$ cat config.mk
export PLATFORM = ihp-sg13g2
export DESIGN_NAME = mux_arb_nb_rtl_flat
export DESIGN_NICKNAME = d
export VERILOG_FILES = /design/src/rtl/mux_arb_pkg.sv /design/src/rtl/mux_arb_nb_rtl_if.sv /design/src/rtl/arb_rr_nb_rtl.sv /design/src/rtl/mux_arb_nb_rtl.sv /design/src/flat_wrapper.sv
export SDC_FILE = /design/constraint.sdc
export NUM_CORES = 1
export LEC_CHECK = 0
export ABC_CLOCK_PERIOD_IN_PS = 1610
export BUFFER_PORTS_ARGS = -buffer_cell sg13g2_buf_1
export CAP_MARGIN = 40
export CORE_AREA = 18 18 81 84
export CTS_CLUSTER_DIAMETER = 40
export DETAILED_ROUTE_END_ITERATION = 7
export DIE_AREA = 0 0 99 102
export PLACE_DENSITY = 0.5
export SYNTH_ARGS = -nofsm -noshare
export SYNTH_HDL_FRONTEND = slang
export SYNTH_SLANG_ARGS = --single-unit
export TNS_END_PERCENT = 50
$ cat constraint.sdc
create_clock -name clk -period 1.61 [get_ports clk]
set_input_delay 0.2415 -clock clk [delete_from_list [all_inputs] [get_ports clk]]
set_output_delay 0.2415 -clock clk [all_outputs]
set_load 0.03 [all_outputs]
$ cat src/rtl/mux_arb_pkg.sv
// Shared constants and helpers for the arbitrated N:1 val/rdy mux.
// Arbitration mode encodings plus the select-width helper.
package mux_arb_pkg;

   localparam int ARB_FIXED = 0;
   localparam int ARB_RR    = 1;

   // Width of a channel index; a 2-input mux still needs one select bit.
   function automatic int sel_bits(input int n);
      return (n <= 2) ? 1 : $clog2(n);
   endfunction

endpackage

$ cat src/rtl/mux_arb_nb_rtl_if.sv
// Producer-side and consumer-side handshake bundle of the arbitrated mux.
// The master modport is the environment, the slave modport is the mux itself.
interface mux_arb_nb_rtl_if import mux_arb_pkg::*; #(
   parameter int NBITS   = 4,
   parameter int NINPUTS = 4,
   parameter int SELBITS = sel_bits(NINPUTS)
);

   logic [NINPUTS-1:0]       in_val;
   logic [NINPUTS-1:0]       in_rdy;
   logic [NINPUTS*NBITS-1:0] in_data;
   logic                     out_val;
   logic                     out_rdy;
   logic [NBITS-1:0]         out_data;
   logic [SELBITS-1:0]       out_sel;

   modport master (
      output in_val, in_data, out_rdy,
      input  in_rdy, out_val, out_data, out_sel
   );

   modport slave (
      input  in_val, in_data, out_rdy,
      output in_rdy, out_val, out_data, out_sel
   );

endinterface

$ cat src/rtl/arb_rr_nb_rtl.sv
// Combinational grant: first requester scanning from ptr (round-robin) or from 0 (fixed).
// No state; one-hot and binary grant are produced together for the mux and pointer logic.
module arb_rr_nb_rtl import mux_arb_pkg::*; #(
   parameter int NINPUTS = 4,
   parameter int SELBITS = sel_bits(NINPUTS)
) (
   input  logic [NINPUTS-1:0] req_i,
   input  logic [SELBITS-1:0] ptr_i,
   input  logic               mode_i,
   output logic [NINPUTS-1:0] gnt_oh_o,
   output logic [SELBITS-1:0] gnt_idx_o,
   output logic               gnt_vld_o
);

   always_comb begin
      int  base;
      int  idx;
      logic found;
      base      = 0;
      idx       = 0;
      found     = 1'b0;
      gnt_oh_o  = '0;
      gnt_idx_o = '0;
      // An out-of-range pointer falls back to index 0 so the grant stays below NINPUTS.
      if (mode_i && (int'(ptr_i) < NINPUTS)) begin
         base = int'(ptr_i);
      end
      for (int k = 0; k < NINPUTS; k++) begin
         idx = base + k;
         if (idx >= NINPUTS) begin
            idx = idx - NINPUTS;
         end
         if (!found && req_i[idx]) begin
            found         = 1'b1;
            gnt_oh_o[idx] = 1'b1;
            gnt_idx_o     = idx[SELBITS-1:0];
         end
      end
      gnt_vld_o = found;
   end

endmodule

$ cat src/rtl/mux_arb_nb_rtl.sv
// Arbitrated N:1 val/rdy mux feeding a single-entry registered output buffer.
// One-cycle latency, one transfer per cycle; out_rdy reaches in_rdy combinationally.
module mux_arb_nb_rtl import mux_arb_pkg::*; #(
   parameter int NBITS    = 4,
   parameter int NINPUTS  = 4,
   parameter int ARB_MODE = ARB_RR
) (
   input  logic              clk,
   input  logic              rst_n,
   mux_arb_nb_rtl_if.slave   bus
);

   localparam int SELBITS = sel_bits(NINPUTS);

   logic [SELBITS-1:0] ptr_q, ptr_d;
   logic               out_val_q, out_val_d;
   logic [NBITS-1:0]   out_data_q, out_data_d;
   logic [SELBITS-1:0] out_sel_q, out_sel_d;

   logic [NINPUTS-1:0] gnt_oh;
   logic [SELBITS-1:0] gnt_idx;
   logic               gnt_vld;
   logic [NBITS-1:0]   gnt_data;
   logic               can_accept;
   logic               in_xfer;
   logic               out_xfer;

   arb_rr_nb_rtl #(
      .NINPUTS (NINPUTS),
      .SELBITS (SELBITS)
   ) u_arb (
      .req_i     (bus.in_val),
      .ptr_i     (ptr_q),
      .mode_i    (ARB_MODE == ARB_RR),
      .gnt_oh_o  (gnt_oh),
      .gnt_idx_o (gnt_idx),
      .gnt_vld_o (gnt_vld)
   );

   always_comb begin
      gnt_data = '0;
      for (int i = 0; i < NINPUTS; i++) begin
         if (gnt_oh[i]) begin
            gnt_data = bus.in_data[i*NBITS +: NBITS];
         end
      end
   end

   // Holding rst_n low blocks every handshake so nothing is accepted during reset.
   assign can_accept = rst_n && (!out_val_q || bus.out_rdy);
   assign in_xfer    = can_accept && gnt_vld;
   assign out_xfer   = out_val_q && bus.out_rdy;
   assign bus.in_rdy = can_accept ? gnt_oh : '0;

   always_comb begin
      ptr_d      = ptr_q;
      out_val_d  = out_val_q;
      out_data_d = out_data_q;
      out_sel_d  = out_sel_q;
      if (in_xfer) begin
         out_val_d  = 1'b1;
         out_data_d = gnt_data;
         out_sel_d  = gnt_idx;
         if (ARB_MODE == ARB_RR) begin
            ptr_d = (gnt_idx == SELBITS'(NINPUTS-1)) ? '0 : gnt_idx + SELBITS'(1);
         end
      end else if (out_xfer) begin
         out_val_d = 1'b0;
      end
   end

   always_ff @(posedge clk or negedge rst_n) begin
      if (!rst_n) begin
         ptr_q      <= '0;
         out_val_q  <= 1'b0;
         out_data_q <= '0;
         out_sel_q  <= '0;
      end else begin
         ptr_q      <= ptr_d;
         out_val_q  <= out_val_d;
         out_data_q <= out_data_d;
         out_sel_q  <= out_sel_d;
      end
   end

   assign bus.out_val  = out_val_q;
   assign bus.out_data = out_data_q;
   assign bus.out_sel  = out_sel_q;

endmodule

$ cat src/flat_wrapper.sv
// flat-port wrapper written by rule: the top's interface ports become plain ports
module mux_arb_nb_rtl_flat import mux_arb_pkg::*;
#(
   parameter int NBITS    = 4,
   parameter int NINPUTS  = 4,
   parameter int ARB_MODE = ARB_RR
)
  (clk, rst_n, bus_in_val, bus_in_data, bus_out_rdy, bus_in_rdy, bus_out_val, bus_out_data, bus_out_sel);
  mux_arb_nb_rtl_if #(.NBITS(NBITS), .NINPUTS(NINPUTS)) bus_i ();
  input  logic clk;
  input  logic rst_n;
  input wire logic [$bits(bus_i.in_val)-1:0] bus_in_val;
  input wire logic [$bits(bus_i.in_data)-1:0] bus_in_data;
  input wire logic [$bits(bus_i.out_rdy)-1:0] bus_out_rdy;
  output wire logic [$bits(bus_i.in_rdy)-1:0] bus_in_rdy;
  output wire logic [$bits(bus_i.out_val)-1:0] bus_out_val;
  output wire logic [$bits(bus_i.out_data)-1:0] bus_out_data;
  output wire logic [$bits(bus_i.out_sel)-1:0] bus_out_sel;
  assign bus_i.in_val = bus_in_val;
  assign bus_i.in_data = bus_in_data;
  assign bus_i.out_rdy = bus_out_rdy;
  assign bus_in_rdy = bus_i.in_rdy;
  assign bus_out_val = bus_i.out_val;
  assign bus_out_data = bus_i.out_data;
  assign bus_out_sel = bus_i.out_sel;
  mux_arb_nb_rtl #(.NBITS(NBITS), .NINPUTS(NINPUTS), .ARB_MODE(ARB_MODE)) u_core (.clk(clk), .rst_n(rst_n), .bus(bus_i));
endmodule
==> results of run 1 <==
area by class of cell:
cell class	instances	area share (%)
multi-input cells	52	39.73
inverters	10	4.082
clock inverters	1	0.4082
clock buffers	3	2.041
flip-flops and latches	9	33.06
repair buffers	38	20.68
layer usage:
metal | routed length, um | global-route usage, % | vias to the layer above | share of wire [%]
Metal1 | - | - | 353 | -
Metal2 | 1417 | 9.544 | 291 | 53
Metal3 | 1218 | 6.800 | 10 | 46
Metal4 | 34 | 0 | 0 | 1.3
Metal5 | 0 | 0 | - | 0
tightest hold or removal path, cell delays in order:
cell	delay (ps)
buf_1	50
nand2b_1	70
nand2_1	40
layout by cell type, fill, tap and decap left out, types with 4 or more instances in the layout:
cell,instances
buf_1,38
dfrbpq_1,9
a221oi_1,6
a21oi_1,6
nor3_1,4
inv_1,11
nor2_1,7
a22oi_1,9
and2_1,4
cells by family (layout without fill, tap and decap cells):
kind of cell | Yosys count | in the layout | share of synthesized area [%]
AO/OA/AOI/OAI | 27 | 27 | 28.40
buffers and inverters | 13 | 52 | 9.478
flip-flops | 9 | 9 | 41.13
AND/OR/NAND/NOR | 25 | 25 | 20.99
metrics by stage:
stage	cell area (um2)	setup slack, ps
6_report	1334	260.3
3_5_place_dp	1301	357.9
2_1_floorplan	1072	522.1
4_1_cts	1334	252.8
5_1_grt	1334	119.3
3_3_place_gp	1301	356.6
sequential cells by signal, indices dropped and copies added (netlist names):
register / cells
u_core.bus.out_sel: 2
u_core.bus.out_val: 1
u_core.bus.out_data: 4
u_core.ptr_q: 2
power by group:
group          internal [mW]  switching (mW)
registers              0.371          0.0260
clock network         0.0389          0.0476
logic                 0.0819           0.146
total                  0.492           0.220
worst max-delay path by stage:
| stage | from | end | slack [ps] |
|---|---|---|---|
| floorplan | bus_in_val[0] | bus_in_rdy[1] | 520 |
| global placement | bus_in_val[1] | bus_in_rdy[0] | 360 |
| detailed placement | bus_in_val[1] | bus_in_rdy[0] | 360 |
| CTS | u_core.ptr_q[1]$_DFFE_PN0P_ | bus_in_rdy[0] | 250 |
| global route | u_core.ptr_q[1]$_DFFE_PN0P_ | bus_in_rdy[0] | 120 |
| finish | u_core.ptr_q[1]$_DFFE_PN0P_ | bus_in_rdy[0] | 260 |
==> flow_metrics.tcl, run 1 <==
set metrics [dict create \
    status "complete, no violations" \
    tightest_slew_ps 213.1 \
    synth_flop_cell "dfrbpq_1" \
    clock.fmax_ghz 0.7409 \
    crit_required_ps 1370 \
    area_growth_pct 24.37 \
    drv_fanout 0 \
    syn_avg_cell_area_um2 14.49 \
    dp_cells 109 \
    cpMaxStageDelayCell "dfrbpq_1" \
    period_share_pct 83.83 \
    synth_area_leaders "dfrbpq_1 41%, a22oi_1 9.1%, a221oi_1 8.1%, inv_1 5.1%, a21oi_1 5.1%" \
    cp-start-kind "flip-flop" \
    drv_cap 0 \
    crit_cells 5 \
    r2r_start "u_core.ptr_q[1]$_DFFE_PN0P_" \
    cts-root-buf "buf_2" \
    stdcell_count 113 \
    die_w_um 99 \
    wl_mm 2.670 \
    critPathKind "reg2out" \
    setup_tns_ps 0 \
    ys_warn_count 1 \
    crit_chain "and2_1, o21ai_1, a21oi_1, and2_1, buf_1" \
    ctsHoldBuffers 0 \
    hpwl_mm 2.312 \
    grt_overflow 0 \
    worstHoldPathCells 3 \
    crit_top_cell "and2_1" \
    drtIter0Drc 46 \
    reg2reg_slack_ps 480 \
    drive_gt1_share_pct 4.425 \
    multi_input_area_um2 529.8 \
    grt_use_total_pct 4.026 \
    fillers 278 \
    cts_buffers 3 \
    grt_setup_unrepaired "no" \
    synthTopCellsByCount "10 x inv_1, 9 x a22oi_1, 9 x dfrbpq_1" \
    grt_max_degree 9 \
    hold_ws_ps 273.2 \
    maxSlewViolCount 0 \
    yosysMostFrequentCell "inv_1" \
    min_to "u_core.bus.out_val$_DFFE_PN0P_" \
    r2r.worst_path.cells 6 \
    cts_tree "built" \
    die_area_um2 10100 \
    seq_area_frac_synth_pct 41.13 \
    yosysUniqueCellTypes 19 \
    placement.io_buffers 33 \
    antenna_found_initial 0 \
    final_nets 137 \
    finalHoldViolations 0 \
    crit_family "simple AND/OR/NAND/NOR gates" \
    grt_pass1_vias 720 \
    vias_per_cell 5.788 \
    n_tap_cell 0 \
    arrival_ps 1110 \
    ctsLongestPathBuffers 2 \
    antenna_cells 0 \
    cp_num_buf_inv 1 \
    worst_r2r_endpoint "u_core.bus.out_data[2]$_DFFE_PN0P_" \
    ioPinCount 34 \
    p_total_mw 0.7117 \
    cts_setup_buffers 0 \
    crit_path_max_incr_delay_ps 270 \
    yosysTopAreaCell "dfrbpq_1" \
    clk_pin_slew_worst_paths_ps 60 \
    p_per_area_nw_per_um2 533.7 \
    cts_resized 0 \
    start_util_pct 26.74 \
    synth_nets 97 \
    ir_worst_vdd_v 0.006932 \
    final_core_util_pct 33.26 \
    min_period_ps 1350 \
    yosysTopAreaCellShare_pct 41.13 \
    first_pass_iters 3 \
    cts.sinks 9 \
    clock_latency_ps 150 \
    synthCells 74 \
    ys_ff_latch 9 \
    hold_path.class "in2reg" \
    p_leak_nw 169.5 \
    grt_pass1_wl_mm 4.514 \
    dieHeight_um 102 \
    final-setup-viol-count 0 \
    drc 0 \
    cts-htree-levels 1 \
    skew_ps 1.007 \
    rows 17 \
    cp-end-kind "primary output" \
    wl_per_cell_um 23.63 \
    crit_fanout 8 \
    place_congestion 0.4784 \
    syn_area_um2 1072 \
    fp.coreArea_um2 4010 \
    hp-start "bus_out_rdy" \
    worst_slew_margin_rel_pct 91.50 \
    vias 654 \
    ant_nets 0 \
    regArea_um2 440.9 \
]
Note: power is estimated with default switching activity, not from simulation.
==> inputs of run 2 (changes only) <==
ABC_CLOCK_PERIOD_IN_PS = 1250   (was 1610)
clock period = 1.25 ns   (was 1.61 ns; I/O delays follow)
==> run 2 against run 1 <==
Final cell count up 1.8%. Global-route usage up 0.17 points. Utilization up 0.50 points. Critical path depth unchanged. Hold slack worse by 46 ps. Via count down 1.1%. Die area unchanged. Clock power up 26%. Sequential power up 30%. Critical path type unchanged.
==> flow_metrics.tcl, run 2 (same netlist as run 1, synthesis figures left out) <==
set metrics [dict create \
    grt_max_degree 9 \
    grt_overflow 0 \
    drv_fanout 0 \
    largest_reg_flops 4 \
    skew_ps 4.822 \
    tightest_slew_ps 197.3 \
    period_share_pct 91.39 \
    worstHoldPathCells 3 \
    drc 0 \
    crit_required_ps 1060 \
    drive_gt1_share_pct 6.957 \
    p_sw_share_pct 30.79 \
    fillers 302 \
    cts_setup_buffers 0 \
    finalHoldViolations 0 \
    die_area_um2 10100 \
    start_util_pct 26.74 \
    cp-end-kind "primary output" \
    cts-root-buf "buf_2" \
    cp-start-kind "flip-flop" \
    final-setup-viol-count 0 \
    clock.fmax_ghz 0.8754 \
    grt_use_total_pct 4.193 \
    seq_power_share_pct 55.8 \
    rows 17 \
    critPathKind "reg2out" \
    ctsLongestPathBuffers 2 \
    fp.coreArea_um2 4010 \
    p_sw_mw 0.2846 \
    drtIter0Drc 46 \
    grt_pass1_wl_mm 4.586 \
    hold_path.class "in2reg" \
    first_pass_iters 4 \
    maxSlewViolCount 0 \
    wl_per_cell_um 24.88 \
    n_tap_cell 0 \
    dieHeight_um 102 \
    ioPinCount 34 \
    p_int_mw 0.6396 \
    min_period_ps 1142 \
    clock_latency_ps 150 \
    mostFrequentLayoutCell "buf_1" \
    ir_worst_vdd_v 0.002129 \
    antenna_found_initial 0 \
    area_growth_pct 26.23 \
    vias_per_cell 5.626 \
    ctsHoldBuffers 0 \
    stdcell_count 115 \
    final_cell_mix "38 x buf_1, 11 x inv_1, 9 x a22oi_1" \
    placement.io_buffers 33 \
    r2r.worst_path.cells 5 \
    final_nets 139 \
    ant_nets 0 \
    cts_tree "built" \
    cts.sinks 9 \
    antenna_cells 0 \
    p_clk_share_pct 11.8 \
    status "complete, no violations" \
    place_congestion 0.4777 \
    die_w_um 99 \
    cts-htree-levels 1 \
    crit_fanout 6 \
    cts_buffers 3 \
    arrival_ps 950 \
    hpwl_mm 2.455 \
    wl_mm 2.861 \
    vias 647 \
    grt_pass1_vias 712 \
    drv_cap 0 \
    p_per_area_nw_per_um2 682.9 \
    setup_tns_ps 0 \
    dp_cells 111 \
    p_comb_share_pct 32.4 \
    grt_setup_unrepaired "no" \
    worst_slew_margin_rel_pct 92.13 \
    p_leak_nw 163.7 \
    clk_pin_slew_worst_paths_ps 60 \
]
[run 2: critical path, cell delays in order, from the launching register on]
cell and delay, ps:
dfrbpq_1 240, and2_1 130, o21ai_1 60, a21oi_1 110, and2_1 110, buf_1 150
[run 2: repair_timing]
action | 4_1_cts | 5_1_grt
gates resized for setup | 0 | 3
hold endpoints to repair | 0 | 0
setup endpoints to repair | 0 | 3
[run 2: final timing paths]
| kind | start | endpoint | slack (ps) |
|---|---|---|---|
| worst max register to register | u_core.ptr_q[0]$_DFFE_PN0P_ | u_core.bus.out_data[2]$_DFFE_PN0P_ | 240 |
| worst max-delay path | u_core.ptr_q[0]$_DFFE_PN0P_ | bus_in_rdy[0] | 110 |
| max in group asynchronous | rst_n | u_core.bus.out_data[3]$_DFFE_PN0P_ | 640 |
| min in group asynchronous | rst_n | u_core.bus.out_data[0]$_DFFE_PN0P_ | 350 |
| worst min register to register | u_core.bus.out_data[1]$_DFFE_PN0P_ | u_core.bus.out_data[1]$_DFFE_PN0P_ | 300 |
| worst min-delay path | bus_out_rdy | u_core.bus.out_val$_DFFE_PN0P_ | 230 |
[run 2: per-stage QoR]
stage	cell area [um2]	util, %	setup WS, ps	power [mW]	hold slack (ps)
final	1354	33.76	107.6	0.9243	226.9
after global routing	1354	33.76	0.2284	0.9849	226.8
after CTS	1348	33.62	51.30	0.9292	224.0
after detailed placement	1315	32.81	138.3	0.8212	290.0
after global placement	1315	32.81	144.0	0.8207	291.9
after floorplan	1072	-	203.1	0.7333	284.5
[run 2: routing by layer]
layer,up-vias,global-route usage (%),wire [um]
Metal4,0,0,112
Metal3,19,6.615,1235
Metal2,272,10.53,1514
Metal1,356,-,-
Metal5,-,0,0
[run 2: final cells by class]
| class | count | area [um2] | share of cell area (%) |
|---|---|---|---|
| multi-input combinational | 52 | 529.8 | 39.14 |
| timing repair buffer | 40 | 293.9 | 21.72 |
| sequential | 9 | 442.7 | 32.71 |
| clock inverter | 1 | 5.443 | 0.4021 |
| inverter | 10 | 54.43 | 4.021 |
| clock buffer | 3 | 27.22 | 2.011 |
[run 2: power by group through the flow]
stage               combinational, mW  sequential [mW]  clock [mW]
floorplan                       0.175            0.558           0
global placement                0.301            0.519           0
detailed placement              0.302            0.520           0
CTS                             0.302            0.514       0.112
global route                    0.338            0.523       0.124
finish                          0.299            0.516       0.109
==> inputs of run 3 (changes only) <==
ABC_CLOCK_PERIOD_IN_PS = 1050   (was 1250)
PLACE_DENSITY = 0.52   (was 0.5)
clock period = 1.05 ns   (was 1.25 ns; I/O delays follow)
==> run 3 against run 2 <==
The flow now finishes with violations (negative setup slack). Register-to-register slack worse by 230 ps. Hold slack got worse by 35 ps. Via count up 8.8%. Critical path depth is 1 lower. Critical endpoint is now bus_in_rdy[2]. Largest cell class unchanged.
==> flow_metrics.tcl, run 3 (same netlist as run 1, synthesis figures left out) <==
set metrics [dict create \
    grt_pass1_wl_mm 4.428 \
    place_congestion 0.4398 \
    tightest_slew_ps 239.4 \
    p_per_area_nw_per_um2 774.4 \
    drv_fanout 0 \
    arrival_ps 910 \
    final-setup-viol-count 2 \
    clock_latency_ps 160 \
    ant_nets 0 \
    ioPinCount 34 \
    hold_path.class "in2async" \
    wl_per_cell_um 23.61 \
    die_area_um2 10100 \
    clock.fmax_ghz 0.9371 \
    cts-root-buf "buf_2" \
    cts-htree-levels 1 \
    grt_max_degree 9 \
    first_pass_iters 4 \
    drc 0 \
    antenna_found_initial 0 \
    grt_use_total_pct 4.026 \
    fp.coreArea_um2 4010 \
    reg2reg_slack_ps 10 \
    cts_tree "built" \
    worst_slew_margin_rel_pct 90.45 \
    r2r_start "u_core.ptr_q[0]$_DFFE_PN0P_" \
    drv_cap 0 \
    drive_gt1_share_pct 14.75 \
    period_share_pct 101.6 \
    cts_buffers 3 \
    crit_fanout 6 \
    skew_ps 1.755 \
    worst_r2r_endpoint "u_core.bus.out_data[3]$_DFFE_PN0P_" \
    cp-end-kind "primary output" \
    r2r.worst_path.cells 5 \
    antenna_cells 0 \
    wl_mm 2.880 \
    dieHeight_um 102 \
    placement.io_buffers 33 \
    n_tap_cell 0 \
    pre_cts_slack_ps 8.818 \
    critPathKind "reg2out" \
    stdcell_count 122 \
    p_leak_nw 161.1 \
    largest_reg_flops 4 \
    ctsHoldBuffers 0 \
    final_nets 146 \
    hold_ws_ps 191.6 \
    fillers 280 \
    ctsLongestPathBuffers 2 \
    worst_slack_ps -17.11 \
    vias_per_cell 5.770 \
    violations "negative setup slack" \
    final_cell_mix "41 x buf_1, 10 x inv_1, 9 x a22oi_1" \
    finalHoldViolations 0 \
    maxSlewViolCount 0 \
    crit_required_ps 890 \
    mostFrequentLayoutCell "buf_1" \
    hpwl_mm 2.424 \
    clk_pin_slew_worst_paths_ps 60 \
    cts.sinks 9 \
    ir_worst_vdd_v 0.003515 \
    grt_pass1_vias 693 \
    grt_setup_unrepaired "yes" \
    grt_overflow 0 \
    start_util_pct 26.74 \
    cp-start-kind "flip-flop" \
    dp_cells 116 \
    die_w_um 99 \
    area_growth_pct 39.43 \
    min_period_ps 1067 \
    status "finished, violations left" \
    vias 704 \
    rows 17 \
    drtIter0Drc 63 \
]
-- run 3: cell count changes in the layout (fill, tap and decap cells not counted), sizes merged --
cell / delta
buf: +7
-- run 3: report_power, final --
part / switching (mW) / internal (mW)
combinational: 0.246 / 0.162
clock: 0.0791 / 0.0598
sequential: 0.0377 / 0.573
total: 0.363 / 0.795
-- run 3: cell type report --
class	count	area [um2]	area share [%]
Clock inverter	1	5.443	0.3641
Multi-Input combinational cell	52	551.6	36.89
Inverter	10	56.25	3.762
Sequential cell	9	444.5	29.73
Clock buffer	3	27.22	1.820
Timing Repair Buffer	47	410.1	27.43
-- run 3: worst max-delay path by stage --
stage / from / to / depth (start not counted)
5_1_grt: u_core.ptr_q[1]$_DFFE_PN0P_ / bus_in_rdy[2] / 4
2_1_floorplan: u_core.ptr_q[1]$_DFFE_PN0P_ / u_core.ptr_q[1]$_DFFE_PN0P_ / 5
3_3_place_gp: bus_in_val[2] / u_core.bus.out_data[2]$_DFFE_PN0P_ / 6
6_report: u_core.ptr_q[0]$_DFFE_PN0P_ / bus_in_rdy[2] / 4
4_1_cts: u_core.ptr_q[0]$_DFFE_PN0P_ / bus_in_rdy[2] / 4
3_5_place_dp: bus_in_val[1] / u_core.bus.out_data[3]$_DFFE_PN0P_ / 7
-- run 3: per-layer routing --
| metal | vias up | wire (um) | track usage (%) |
|---|---|---|---|
| Metal1 | 372 | - | - |
| Metal2 | 310 | 1709 | 11.28 |
| Metal3 | 20 | 1127 | 5.425 |
| Metal4 | 2 | 38 | 0 |
| Metal5 | - | 4 | 0 |
-- run 3: critical path, cell delays in order, from the launching register on --
cell	delay, ps
dfrbpq_2	220
nand2b_1	100
a221oi_1	230
nor3_2	100
buf_8	100
-- run 3: stage by stage --
stage / total power, mW / utilization, % / instance area [um2] / TNS, ps
after global routing: 1.227 / 37.29 / 1495 / -442.9
after global placement: 0.9912 / 34.16 / 1370 / 0
final: 1.158 / 37.29 / 1495 / -22.83
after CTS: 1.158 / 36.74 / 1473 / -26.31
after detailed placement: 0.9914 / 34.16 / 1370 / 0
after floorplan: 0.8729 / - / 1072 / 0
-- run 3: what timing repair did --
action	CTS	global route
pin swaps	6	1
setup buffers	1	1
endpoints found under the setup margin	4	8
resized for setup	13	3
